## src/rtl/uart_pkt_pkg.sv

```systemverilog
// Shared types and constants for the UART ALU packet path.
// Latency: n/a (declarations only).
// Backpressure: n/a.
package uart_pkt_pkg;

    localparam int HDR_BYTES = 4;

    localparam logic [7:0] OP_ECHO  = 8'hec;
    localparam logic [7:0] OP_ADD32 = 8'ha0;
    localparam logic [7:0] OP_MUL32 = 8'ha1;
    localparam logic [7:0] OP_DIV32 = 8'ha2;

    typedef enum logic [2:0] {
        ST_IDLE,
        ST_RSVD,
        ST_LEN_L,
        ST_LEN_H,
        ST_PAYLOAD,
        ST_DROP
    } state_t;

endpackage

```

## src/rtl/uart_pkt_pack.sv

```systemverilog
// Byte-to-word packer: fills lanes from 0, emits on full word or final byte.
// Latency: word valid one clock after its last byte is accepted.
// Backpressure: single output register; hold_o tells the parser to stop accepting bytes.
module uart_pkt_pack #(
    parameter int WORD_BYTES = 4
) (
    input  logic                    clk_i,
    input  logic                    rst_ni,
    input  logic                    in_vld,
    input  logic [7:0]              in_dat,
    input  logic                    in_last,
    input  logic                    flush,
    output logic [8*WORD_BYTES-1:0] m_tdata_o,
    output logic [WORD_BYTES-1:0]   m_tkeep_o,
    output logic                    m_tlast_o,
    output logic                    m_tvalid_o,
    input  logic                    m_tready_i,
    output logic                    hold_o
);

    localparam int LANE_W = (WORD_BYTES > 1) ? $clog2(WORD_BYTES) : 1;
    localparam logic [LANE_W-1:0] LANE_MAX = LANE_W'(WORD_BYTES - 1);

    logic [LANE_W-1:0]         lane;
    logic [8*WORD_BYTES-1:0]   acc;
    logic [8*WORD_BYTES-1:0]   acc_nxt;
    logic [WORD_BYTES-1:0]     keep_nxt;
    logic                      word_done;

    assign word_done = in_vld && ((lane == LANE_MAX) || in_last);
    assign hold_o    = m_tvalid_o && !m_tready_i;

    // Merge the incoming byte into its lane and derive the keep mask for the lanes filled so far.
    always_comb begin
        acc_nxt  = acc;
        keep_nxt = '0;
        for (int i = 0; i < WORD_BYTES; i++) begin
            if (LANE_W'(i) == lane) begin
                acc_nxt[8*i +: 8] = in_dat;
            end
            keep_nxt[i] = (LANE_W'(i) <= lane);
        end
    end

    // Accumulator and lane counter; a flush throws away a partial word without emitting it.
    always_ff @(posedge clk_i or negedge rst_ni) begin
        if (!rst_ni) begin
            acc  <= '0;
            lane <= '0;
        end else if (flush) begin
            acc  <= '0;
            lane <= '0;
        end else if (in_vld) begin
            if (word_done) begin
                acc  <= '0;
                lane <= '0;
            end else begin
                acc  <= acc_nxt;
                lane <= lane + LANE_W'(1);
            end
        end
    end

    // Output register: reload on a completed word, otherwise clear once the consumer takes it.
    always_ff @(posedge clk_i or negedge rst_ni) begin
        if (!rst_ni) begin
            m_tvalid_o <= 1'b0;
            m_tdata_o  <= '0;
            m_tkeep_o  <= '0;
            m_tlast_o  <= 1'b0;
        end else if (word_done) begin
            m_tvalid_o <= 1'b1;
            m_tdata_o  <= acc_nxt;
            m_tkeep_o  <= keep_nxt;
            m_tlast_o  <= in_last;
        end else if (m_tready_i) begin
            m_tvalid_o <= 1'b0;
            m_tdata_o  <= '0;
            m_tkeep_o  <= '0;
            m_tlast_o  <= 1'b0;
        end
    end

endmodule

```

## src/rtl/uart_pkt_parser.sv

```systemverilog
// Packet parser: decodes 4-byte header, checks length, repacks payload into words, aborts on idle timeout.
// Latency: header/length-error pulses and payload words appear one clock after the completing byte.
// Backpressure: s_tready_o drops only in PAYLOAD while an output word is held; timeout frozen meanwhile.
module uart_pkt_parser
    import uart_pkt_pkg::*;
#(
    parameter int WORD_BYTES     = 4,
    parameter int MAX_LEN        = 1024,
    parameter int TIMEOUT_CYCLES = 20000
) (
    input  logic                    clk_i,
    input  logic                    rst_ni,
    input  logic [7:0]              s_tdata_i,
    input  logic                    s_tvalid_i,
    output logic                    s_tready_o,
    output logic                    hdr_valid_o,
    output logic [7:0]              opcode_o,
    output logic [15:0]             length_o,
    output logic [8*WORD_BYTES-1:0] m_tdata_o,
    output logic [WORD_BYTES-1:0]   m_tkeep_o,
    output logic                    m_tlast_o,
    output logic                    m_tvalid_o,
    input  logic                    m_tready_i,
    output logic                    err_len_o,
    output logic                    err_timeout_o
);

    localparam int TMO_W = $clog2(TIMEOUT_CYCLES + 1);
    localparam logic [TMO_W-1:0] TMO_LAST = TMO_W'(TIMEOUT_CYCLES - 1);
    localparam logic [15:0] HDR_LEN = 16'(HDR_BYTES);
    localparam logic [15:0] MAX_LEN_W = 16'(MAX_LEN);

    state_t             state;
    logic [7:0]         opcode_q;
    logic [7:0]         len_l_q;
    logic [15:0]        rem_q;
    logic [TMO_W-1:0]   tmo_cnt;
    logic [15:0]        len_full;
    logic               hold;
    logic               byte_acc;
    logic               tmo_hit;
    logic               pay_vld;
    logic               pay_last;
    logic               pay_flush;

    assign s_tready_o = !((state == ST_PAYLOAD) && hold);
    assign byte_acc   = s_tvalid_i && s_tready_o;
    assign len_full   = {s_tdata_i, len_l_q};
    // A byte arriving on the expiry cycle wins: it restarts the idle window instead of aborting.
    assign tmo_hit    = (state != ST_IDLE) && s_tready_o && !byte_acc && (tmo_cnt == TMO_LAST);
    assign pay_vld    = byte_acc && (state == ST_PAYLOAD);
    assign pay_last   = (rem_q == 16'd1);
    assign pay_flush  = tmo_hit && (state == ST_PAYLOAD);

    // Idle counter: restarts on each accepted byte, parked in IDLE, frozen while stalled.
    always_ff @(posedge clk_i or negedge rst_ni) begin
        if (!rst_ni) begin
            tmo_cnt <= '0;
        end else if (byte_acc || (state == ST_IDLE) || tmo_hit) begin
            tmo_cnt <= '0;
        end else if (s_tready_o) begin
            tmo_cnt <= tmo_cnt + TMO_W'(1);
        end
    end

    // Header FSM with registered status pulses and held opcode/length.
    always_ff @(posedge clk_i or negedge rst_ni) begin
        if (!rst_ni) begin
            state         <= ST_IDLE;
            opcode_q      <= '0;
            len_l_q       <= '0;
            rem_q         <= '0;
            opcode_o      <= '0;
            length_o      <= '0;
            hdr_valid_o   <= 1'b0;
            err_len_o     <= 1'b0;
            err_timeout_o <= 1'b0;
        end else begin
            hdr_valid_o   <= 1'b0;
            err_len_o     <= 1'b0;
            err_timeout_o <= 1'b0;
            if (tmo_hit) begin
                // DROP expiring is the normal way out of a bad packet, not an error.
                if (state != ST_DROP) begin
                    err_timeout_o <= 1'b1;
                end
                state <= ST_IDLE;
            end else if (byte_acc) begin
                case (state)
                    ST_IDLE: begin
                        opcode_q <= s_tdata_i;
                        state    <= ST_RSVD;
                    end
                    ST_RSVD: begin
                        state <= ST_LEN_L;
                    end
                    ST_LEN_L: begin
                        len_l_q <= s_tdata_i;
                        state   <= ST_LEN_H;
                    end
                    ST_LEN_H: begin
                        if ((len_full < HDR_LEN) || (len_full > MAX_LEN_W)) begin
                            err_len_o <= 1'b1;
                            state     <= ST_DROP;
                        end else begin
                            hdr_valid_o <= 1'b1;
                            opcode_o    <= opcode_q;
                            length_o    <= len_full;
                            rem_q       <= len_full - HDR_LEN;
                            state       <= (len_full == HDR_LEN) ? ST_IDLE : ST_PAYLOAD;
                        end
                    end
                    ST_PAYLOAD: begin
                        rem_q <= rem_q - 16'd1;
                        if (pay_last) begin
                            state <= ST_IDLE;
                        end
                    end
                    ST_DROP: begin
                        state <= ST_DROP;
                    end
                    default: begin
                        state <= ST_IDLE;
                    end
                endcase
            end
        end
    end

    uart_pkt_pack #(
        .WORD_BYTES (WORD_BYTES)
    ) u_pack (
        .clk_i      (clk_i),
        .rst_ni     (rst_ni),
        .in_vld     (pay_vld),
        .in_dat     (s_tdata_i),
        .in_last    (pay_last),
        .flush      (pay_flush),
        .m_tdata_o  (m_tdata_o),
        .m_tkeep_o  (m_tkeep_o),
        .m_tlast_o  (m_tlast_o),
        .m_tvalid_o (m_tvalid_o),
        .m_tready_i (m_tready_i),
        .hold_o     (hold)
    );

endmodule

```

## config.mk

```make
export PLATFORM = ihp-sg13g2
export DESIGN_NAME = uart_pkt_parser
export DESIGN_NICKNAME = d
export VERILOG_FILES = /design/src/rtl/uart_pkt_pkg.sv /design/src/rtl/uart_pkt_pack.sv /design/src/rtl/uart_pkt_parser.sv
export SDC_FILE = /design/constraint.sdc
export NUM_CORES = 1
export LEC_CHECK = 0
export BUFFER_PORTS_ARGS = -buffer_cell sg13g2_buf_1
export CAP_MARGIN = 5
export CORE_MARGIN = 22
export CORE_UTILIZATION = 60
export CTS_BUF_LIST = sg13g2_buf_4
export DETAILED_ROUTE_END_ITERATION = 16
export PLACE_DENSITY = 0.89
export SYNTH_ARGS = -nofsm -noshare
export SYNTH_HDL_FRONTEND = slang
export SYNTH_SLANG_ARGS = --single-unit
```

## constraint.sdc

```tcl
create_clock -name clk_i -period 1.9 [get_ports clk_i]
set_input_delay 0.475 -clock clk_i [delete_from_list [all_inputs] [get_ports clk_i]]
set_output_delay 0.475 -clock clk_i [all_outputs]
set_load 0.03 [all_outputs]
```

## ihp-sg13g2_excerpts/config.mk

```make
# Excerpt of ihp-sg13g2/config.mk
# The design's config.mk overrides what is set with ?=.
export DONT_USE_CELLS += \
sg13g2_lgcp_1 \
sg13g2_sighold \
sg13g2_slgcp_1 \
sg13g2_dfrbp_2
export IO_PLACER_V ?= Metal2
export IO_PLACER_H ?= Metal3
export CORE_MARGIN ?= 17.5
export PLACE_DENSITY ?= 0.65
export MIN_ROUTING_LAYER    ?= Metal2
export MAX_ROUTING_LAYER    ?= Metal5
```

## ihp-sg13g2_excerpts/tech.lef

```lef
# Excerpt of ihp-sg13g2/lef/sg13g2_tech.lef
LAYER Metal2
  TYPE ROUTING ;
  DIRECTION VERTICAL ;
  PITCH 0.48 ;
  WIDTH 0.20 ;
END Metal2
LAYER Metal3
  TYPE ROUTING ;
  DIRECTION HORIZONTAL ;
  PITCH 0.42 ;
  WIDTH 0.20 ;
END Metal3
LAYER Metal4
  TYPE ROUTING ;
  DIRECTION VERTICAL ;
  PITCH 0.48 ;
  WIDTH 0.20 ;
END Metal4
LAYER Metal5
  TYPE ROUTING ;
  DIRECTION HORIZONTAL ;
  PITCH 0.42 ;
  WIDTH 0.20 ;
END Metal5
# Excerpt of ihp-sg13g2/lef/sg13g2_stdcell.lef
SITE CoreSite
  CLASS CORE ;
  SIZE 0.48 BY 3.78 ;
END CoreSite
```

## ihp-sg13g2_excerpts/setRC.tcl

```tcl
# Excerpt of ihp-sg13g2/setRC.tcl
# kohm/um and pF/um, for estimates until the routed wires are extracted.
set_layer_rc -layer Metal2 -resistance 2.53519E-03 -capacitance 1.69121E-04
set_layer_rc -layer Metal3 -resistance 1.54329E-03 -capacitance 1.82832E-04
set_layer_rc -layer Metal4 -resistance 6.31424E-04 -capacitance 1.66454E-04
set_layer_rc -layer Metal5 -resistance 6.84051E-04 -capacitance 8.57431E-05
set_wire_rc -signal -resistance 2.07259E-03 -capacitance 1.73072E-04
set_wire_rc -clock -resistance 2.48603E-03 -capacitance 1.44812E-04
```

## ihp-sg13g2_excerpts/cells.lib

```liberty
/* Parts of the Liberty data used for synthesis and timing (excerpt, values as in the source).
   Cells: for some kinds of gate, the type with the most total area after synthesis. Some cells of
   the worst setup path after synthesis are included. Some of that path's arcs have their delay
   table, in full. The other tables are samples, cut to their first index points. Other cells,
   attributes and tables are omitted. */
/* ihp-sg13g2/lib/sg13g2_stdcell_typ_1p20V_25C.lib */
library (sg13g2_stdcell_typ_1p20V_25C) {
  delay_model : table_lookup;
  capacitive_load_unit (1,pf);
  leakage_power_unit : "1pW";
  time_unit : "1ns";
  voltage_unit : "1V";
  input_threshold_pct_fall : 50;
  input_threshold_pct_rise : 50;
  nom_temperature : 25;
  nom_voltage : 1.2;
  output_threshold_pct_fall : 50;
  output_threshold_pct_rise : 50;
  slew_lower_threshold_pct_fall : 20;
  slew_lower_threshold_pct_rise : 20;
  slew_upper_threshold_pct_fall : 80;
  slew_upper_threshold_pct_rise : 80;
  operating_conditions (sg13g2_stdcell_typ_1p20V_25C) {
    process : 1;
    temperature : 25;
    voltage : 1.2;
  }
  lu_table_template (TIMING_DELAY_7x7ds1) {
    variable_1 : input_net_transition;
    variable_2 : total_output_net_capacitance;
  }
  power_lut_template (passive_POWER_7x1ds1) {
    variable_1 : input_transition_time;
  }
  cell (sg13g2_a21oi_1) {
    area : 9.072;
    cell_leakage_power : 114.477;
    pin (Y) {
      direction : "output";
      function : "!((A1*A2)+B1)";
    }
    pin (A1) {
      direction : "input";
      capacitance : 0.00301392;
    }
    pin (A2) {
      direction : "input";
      capacitance : 0.00304949;
    }
    pin (B1) {
      direction : "input";
      capacitance : 0.00287829;
    }
  }
  cell (sg13g2_buf_4) {
    area : 14.5152;
    pin (X) {
      direction : "output";
      function : "A";
      timing () {
        related_pin : "A";
        timing_sense : positive_unate;
        timing_type : combinational;
        cell_rise (TIMING_DELAY_7x7ds1) {
          index_1 ("0.0186, 0.0966, 0.174, 0.3294, 0.6408, 1.263, 2.5074");
          index_2 ("0.001, 0.0936, 0.156, 0.2592, 0.432, 0.72, 1.2");
          values ( \
            "0.0708627, 0.146472, 0.190494, 0.262318, 0.382614, 0.582578, 0.915767", \
            "0.112562, 0.189354, 0.233147, 0.305124, 0.425221, 0.625319, 0.958699", \
            "0.142069, 0.221334, 0.264958, 0.336668, 0.456993, 0.657009, 0.989728", \
            "0.186016, 0.270647, 0.313167, 0.384914, 0.504516, 0.704125, 1.03711", \
            "0.250398, 0.343617, 0.387176, 0.458528, 0.576566, 0.774763, 1.10751", \
            "0.343592, 0.452729, 0.497676, 0.567669, 0.685707, 0.882699, 1.21466", \
            "0.476174, 0.609273, 0.659483, 0.731131, 0.84833, 1.04444, 1.3752" \
          );
        }
      }
    }
    pin (A) {
      direction : "input";
      capacitance : 0.00370215;
    }
  }
  cell (sg13g2_dfrbpq_1) {
    area : 48.9888;
    cell_leakage_power : 510.516;
    pin (Q) {
      direction : "output";
      function : "IQ";
    }
    pin (CLK) {
      direction : "input";
      capacitance : 0.00276968;
      internal_power () {
        rise_power (passive_POWER_7x1ds1) {
          index_1 ("0.0186, 0.0966, 0.174");
          values ( \
            "0.0110468, 0.0106605, 0.0106869" \
          );
        }
      }
    }
    pin (D) {
      direction : "input";
      capacitance : 0.00141962;
    }
    pin (RESET_B) {
      direction : "input";
      capacitance : 0.00508666;
    }
    ff (IQ,IQN) {
      clear : "RESET_B'";
      clocked_on : "CLK";
      next_state : "D";
    }
  }
  cell (sg13g2_mux2_1) {
    area : 18.144;
    cell_leakage_power : 246.339;
    pin (X) {
      direction : "output";
      function : "(!S*A0)+(S*A1)";
    }
    pin (A0) {
      direction : "input";
      capacitance : 0.00278055;
    }
    pin (A1) {
      direction : "input";
      capacitance : 0.00288461;
    }
    pin (S) {
      direction : "input";
      capacitance : 0.00505031;
    }
  }
  cell (sg13g2_nand3b_1) {
    area : 12.7008;
    cell_leakage_power : 134.524;
    pin (Y) {
      direction : "output";
      function : "!(!A_N*B*C)";
    }
    pin (A_N) {
      direction : "input";
      capacitance : 0.00222256;
    }
    pin (B) {
      direction : "input";
      capacitance : 0.00297309;
    }
    pin (C) {
      direction : "input";
      capacitance : 0.00298984;
    }
  }
  cell (sg13g2_nor3_1) {
    area : 9.072;
    pin (Y) {
      direction : "output";
      function : "!(A+B+C)";
      timing () {
        related_pin : "A";
        timing_sense : negative_unate;
        timing_type : combinational;
        cell_rise (TIMING_DELAY_7x7ds1) {
          index_1 ("0.0186, 0.0966, 0.174, 0.3294, 0.6408, 1.263, 2.5074");
          index_2 ("0.001, 0.0234, 0.039, 0.0648, 0.108, 0.18, 0.3");
          values ( \
            "0.0767666, 0.275602, 0.412142, 0.637529, 1.01487, 1.64369, 2.69153", \
            "0.10234, 0.302984, 0.439952, 0.666129, 1.04405, 1.67329, 2.72087", \
            "0.117871, 0.324683, 0.461865, 0.68812, 1.06613, 1.6956, 2.74491", \
            "0.138629, 0.36402, 0.503558, 0.730314, 1.10864, 1.73853, 2.78774", \
            "0.162883, 0.429912, 0.579687, 0.813857, 1.19485, 1.82446, 2.87327", \
            "0.189889, 0.530382, 0.701577, 0.958264, 1.3575, 1.99605, 3.04455", \
            "0.23146, 0.67351, 0.885641, 1.18532, 1.63072, 2.31122, 3.38852" \
          );
        }
      }
    }
    pin (A) {
      direction : "input";
      capacitance : 0.00301098;
    }
    pin (B) {
      direction : "input";
      capacitance : 0.00302226;
    }
    pin (C) {
      direction : "input";
      capacitance : 0.00289876;
    }
  }
  cell (sg13g2_o21ai_1) {
    area : 9.072;
    cell_leakage_power : 126.64;
    pin (Y) {
      direction : "output";
      function : "!((A1+A2)*B1)";
    }
    pin (A1) {
      direction : "input";
      capacitance : 0.00337155;
    }
    pin (A2) {
      direction : "input";
      capacitance : 0.0033406;
    }
    pin (B1) {
      direction : "input";
      capacitance : 0.00320963;
    }
  }
}
```

-- The excerpt's cells in the synthesized netlist
- instances and area (cell ; count ; area (µm²)):
    dfrbpq_1 ; 148 ; 7250.3
    o21ai_1 ; 92 ; 834.6
    mux2_1 ; 38 ; 689.5
    a21oi_1 ; 48 ; 435.5
    nand3b_1 ; 33 ; 419.1
    buf_4 ; 10 ; 145.2
    nor3_1 ; 14 ; 127.0
    other types (29) ; 350 ; 3454.1
    all cells ; 733 ; 13355.3

-- Slew, load and delay along the worst setup path after synthesis
OpenSTA, ideal clock, no wires.
- kind: input-to-reg
- arrival at the input port: 0.4750 ns
- arc by arc (cell ; pins ; edge in and out ; slew at the input (ns) ; fanout ; output load (pF) ; cell delay (ns)):
    buf_2 ; A to X ; fall to fall ; 0.0000 ; 10 ; 0.0283 ; 0.0889
    nor3_1 ; A to Y ; fall to rise ; 0.0549 ; 3 ; 0.0086 ; 0.1562
    nand2_1 ; A to Y ; rise to fall ; 0.1459 ; 2 ; 0.0061 ; 0.0901
    mux2_2 ; A1 to X ; fall to fall ; 0.0684 ; 3 ; 0.0094 ; 0.1545
    nor2_1 ; A to Y ; fall to rise ; 0.0467 ; 1 ; 0.0039 ; 0.0675
    buf_4 ; A to X ; rise to rise ; 0.0692 ; 7 ; 0.0429 ; 0.1325
    buf_8 ; A to X ; rise to rise ; 0.0603 ; 10 ; 0.0510 ; 0.0958
    mux2_2 ; S to X ; rise to fall ; 0.0401 ; 1 ; 0.0014 ; 0.1699
- arrival: 1.4304 ns
- data required time: 1.7766 ns
- slack: 0.3462 ns

==> results.cfg <==
[clock_network]
clk_pin_slew_ns = 0.04
clock_latency_ns = 0.40
htreeDepth = 5
clock_sinks = 148
cts_tree = built
clockBufferDepth = 3
postCtsSetupRepairBufs = 0
ctsRootBufferMaster = buf_4
hold_buffers = 0
cts_resized = 0
numCtsBuffers = 49

[timing]
relSlewSlack = 0.862
setup_viol = 0
finalCritPeriodShare = 0.910
final-hold-violation-count = 0
max_freq_ghz = 0.578
rsz0062_at_grt = false
drv_fanout = 1
tightest_slew_ns = 0.345
layout_setup_ws_ns = 0.170
slew_violations = 0
tns_ns = 0
skew_ns = 0.0162
period_minus_slack_ns = 1.73

[drt]
drtIter0Drc = 372
wl_metal3_um = 11000
topRoutingLayerUsed = Metal5
finalWirelength_um = 26500
wire_per_inst_um = 29.1
wl_metal2_um = 13800
drc = 0
vias_per_cell = 6.73
drt_first_pass_iters = 5
antenna_left = 0
dr_wl_metal4_um = 1650
vias = 6130

[floorplan]
fp.dieH_um = 193
row_count = 39
io_pins = 78
die-area_um2 = 37300
initial_core_util = 0.609
core_um2 = 21900
die_x_um = 193
tap_cells = 0

[pwr]
p_seq_frac = 0.613
power_density_nw_per_um2 = 609
p_leak_uw = 0.538
clockPowerShare = 0.197
p_sw_frac = 0.245
intPower_uw = 6780
switching_power_uw = 2200
power.share.combinational = 0.190
vdd_drop_max_mv = 6.64

[placement]
hpwl_um = 20000
dp_slack_ns = 0.0384
gp_congestion = 0.529
placed_cell_area_um2 = 14000
portBuffers = 77

[worst_hold_path]
hold_path.class = reg -> reg
hold_start = u_pack.acc[26]$_DFFE_PN0P_

[status]
status = complete, but fails checks
violations = fanout limit

[synthesis]
ys_types = 36
synth_seq_cells = 148
yosys.area.top_type = dfrbpq_1
yosys.area.top_type_share = 0.543
synth_commonest_cells = 148 x dfrbpq_1, 92 x o21ai_1, 50 x nand2_1
synth_warnings = 1
syn-instance-count = 733
synth.cell_area_um2 = 13400
ys_top_cells_by_area = dfrbpq_1 54%, o21ai_1 6.2%, mux2_1 5.2%
synth_flop_cell = dfrbpq_1
ys_seq_area_frac = 0.543
mappedNetlistNets = 745
avgSynthCellArea_um2 = 18.2
yosysMostFrequentCell = dfrbpq_1

[critical_path]
r2r_cells = 7
r2r_slack_ns = 0.24
critPathMaxFanout = 6
crit_chain = nor2b_1 -> nand2_2 -> nor2_2 -> inv_2 -> buf_1
critPathCapture = s_tready_o
cpPeakStageDelay_ns = 0.24
critPathRequiredTime_ns = 1.42
crit_path_start = state[2]$_DFFE_PN0P_
end_kind = output port
r2r_start = rem_q[5]$_DFFE_PN0P_
path_class = reg -> out
crit_slowest_cell = dfrbpq_1
cp-start-kind = flop
r2r-end = u_pack.acc[8]$_DFFE_PN0P_
critical_path_arrival_ns = 1.25

[global_routing]
grt_pass1_wl_um = 41400
grt_max_degree = 17
grt_pass1_vias = 6100
grt-ovfl-total = 0
antenna_found_initial = 0
grt_usage = 0.0969

[layout]
fin_area_um2 = 14700
drive_gt1_frac = 0.0856
fin_nets = 913
diodes = 0
post-route-util = 0.672
area_growth_pct = 10.4

[run]
max_cap_violations = 0
registers in the layout (all words and copies together), names as in the netlist:
| name | flops |
|---|---|
| u_pack.m_tlast_o | 1 |
| opcode_q | 8 |
| length_o | 16 |
| u_pack.acc | 32 |
| hdr_valid_o | 1 |
| tmo_cnt | 15 |
| opcode_o | 8 |
| state | 3 |
| len_l_q | 8 |
| err_timeout_o | 1 |
| err_len_o | 1 |
| u_pack.m_tkeep_o | 4 |
| rem_q | 16 |
| u_pack.m_tdata_o | 32 |
| u_pack.lane | 2 |
per-stage QoR:
| step | hold WS [ns] | instances | power (µW) |
|---|---|---|---|
| after floorplan | 0.255 | 733 | 6820 |
| after global placement | 0.264 | 850 | 7100 |
| after detailed placement | 0.266 | 850 | 7200 |
| after CTS | 0.279 | 911 | 8950 |
| after global routing | 0.285 | 911 | 9350 |
| final | 0.275 | 911 | 8980 |
how the worst min path moves through the flow:
| stage | endpoint | slack, ns | depth (start not counted) |
|---|---|---|---|
| global route | u_pack.acc[24]$_DFFE_PN0P_ | 0.29 | 1 |
| detailed placement | u_pack.acc[26]$_DFFE_PN0P_ | 0.27 | 1 |
| floorplan | u_pack.acc[24]$_DFFE_PN0P_ | 0.26 | 1 |
| CTS | u_pack.acc[26]$_DFFE_PN0P_ | 0.28 | 1 |
| finish | u_pack.acc[26]$_DFFE_PN0P_ | 0.28 | 1 |
| global placement | u_pack.acc[28]$_DFFE_PN0P_ | 0.26 | 1 |
critical path, delay by kind of cell (launching register included):
family / cells / cell delay (ns)
buffers and inverters: 2 / 0.23
DFF: 1 / 0.24
and+or+nand+nor: 3 / 0.39
power groups by stage:
stage / registers (µW) / logic (µW) / clock network [µW]
finish: 5500 / 1710 / 1770
global placement: 5510 / 1590 / 0
CTS: 5500 / 1680 / 1770
floorplan: 5390 / 1430 / 0
detailed placement: 5540 / 1670 / 0
global route: 5560 / 1880 / 1910
area by class of cell:
class,count,area (µm²)
inverter,24,132
fill,993,7190
clock buffer,49,711
clock inverter,12,65.3
sequential,148,7250
multi-input combinational,501,5240
timing repair buffer,177,1340
layout by cell type, fill, tap and decap left out, drive strengths merged:
master	Yosys	final
buf	60	226
dfrbpq	148	148
o21ai	92	92
nand2	52	52
a21oi	50	50
nor2	48	48
mux2	42	42
and2	40	40
inv	24	36
nand3b	33	33
nor2b	22	22
a21o	17	17
xor2	17	17
nor3	15	15
nand3	14	14
a22oi	14	14
nand4	10	10
nand2b	9	9
nor4	8	8
xnor2	6	6
and4	4	4
and3	3	3
or3	2	2
or2	2	2
or4	1	1
metal layers:
layer   global-route usage  vias to the layer above
Metal1                   -                     2985
Metal2               0.258                     2867
Metal3               0.138                      271
Metal4             0.00586                        7
Metal5                   0                        -
logic make-up (layout without fill, tap and decap cells):
family	after synthesis	count (layout)	synth area share
and+or+nand+nor	263	263	0.185
AOI/OAI and AO/OA	173	173	0.125
DFF	148	148	0.543
buffers and inverters	84	262	0.0647
muxes	42	42	0.0576
xor gates and xnor gates	23	23	0.0250
Power figures use the tool's default switching activity.
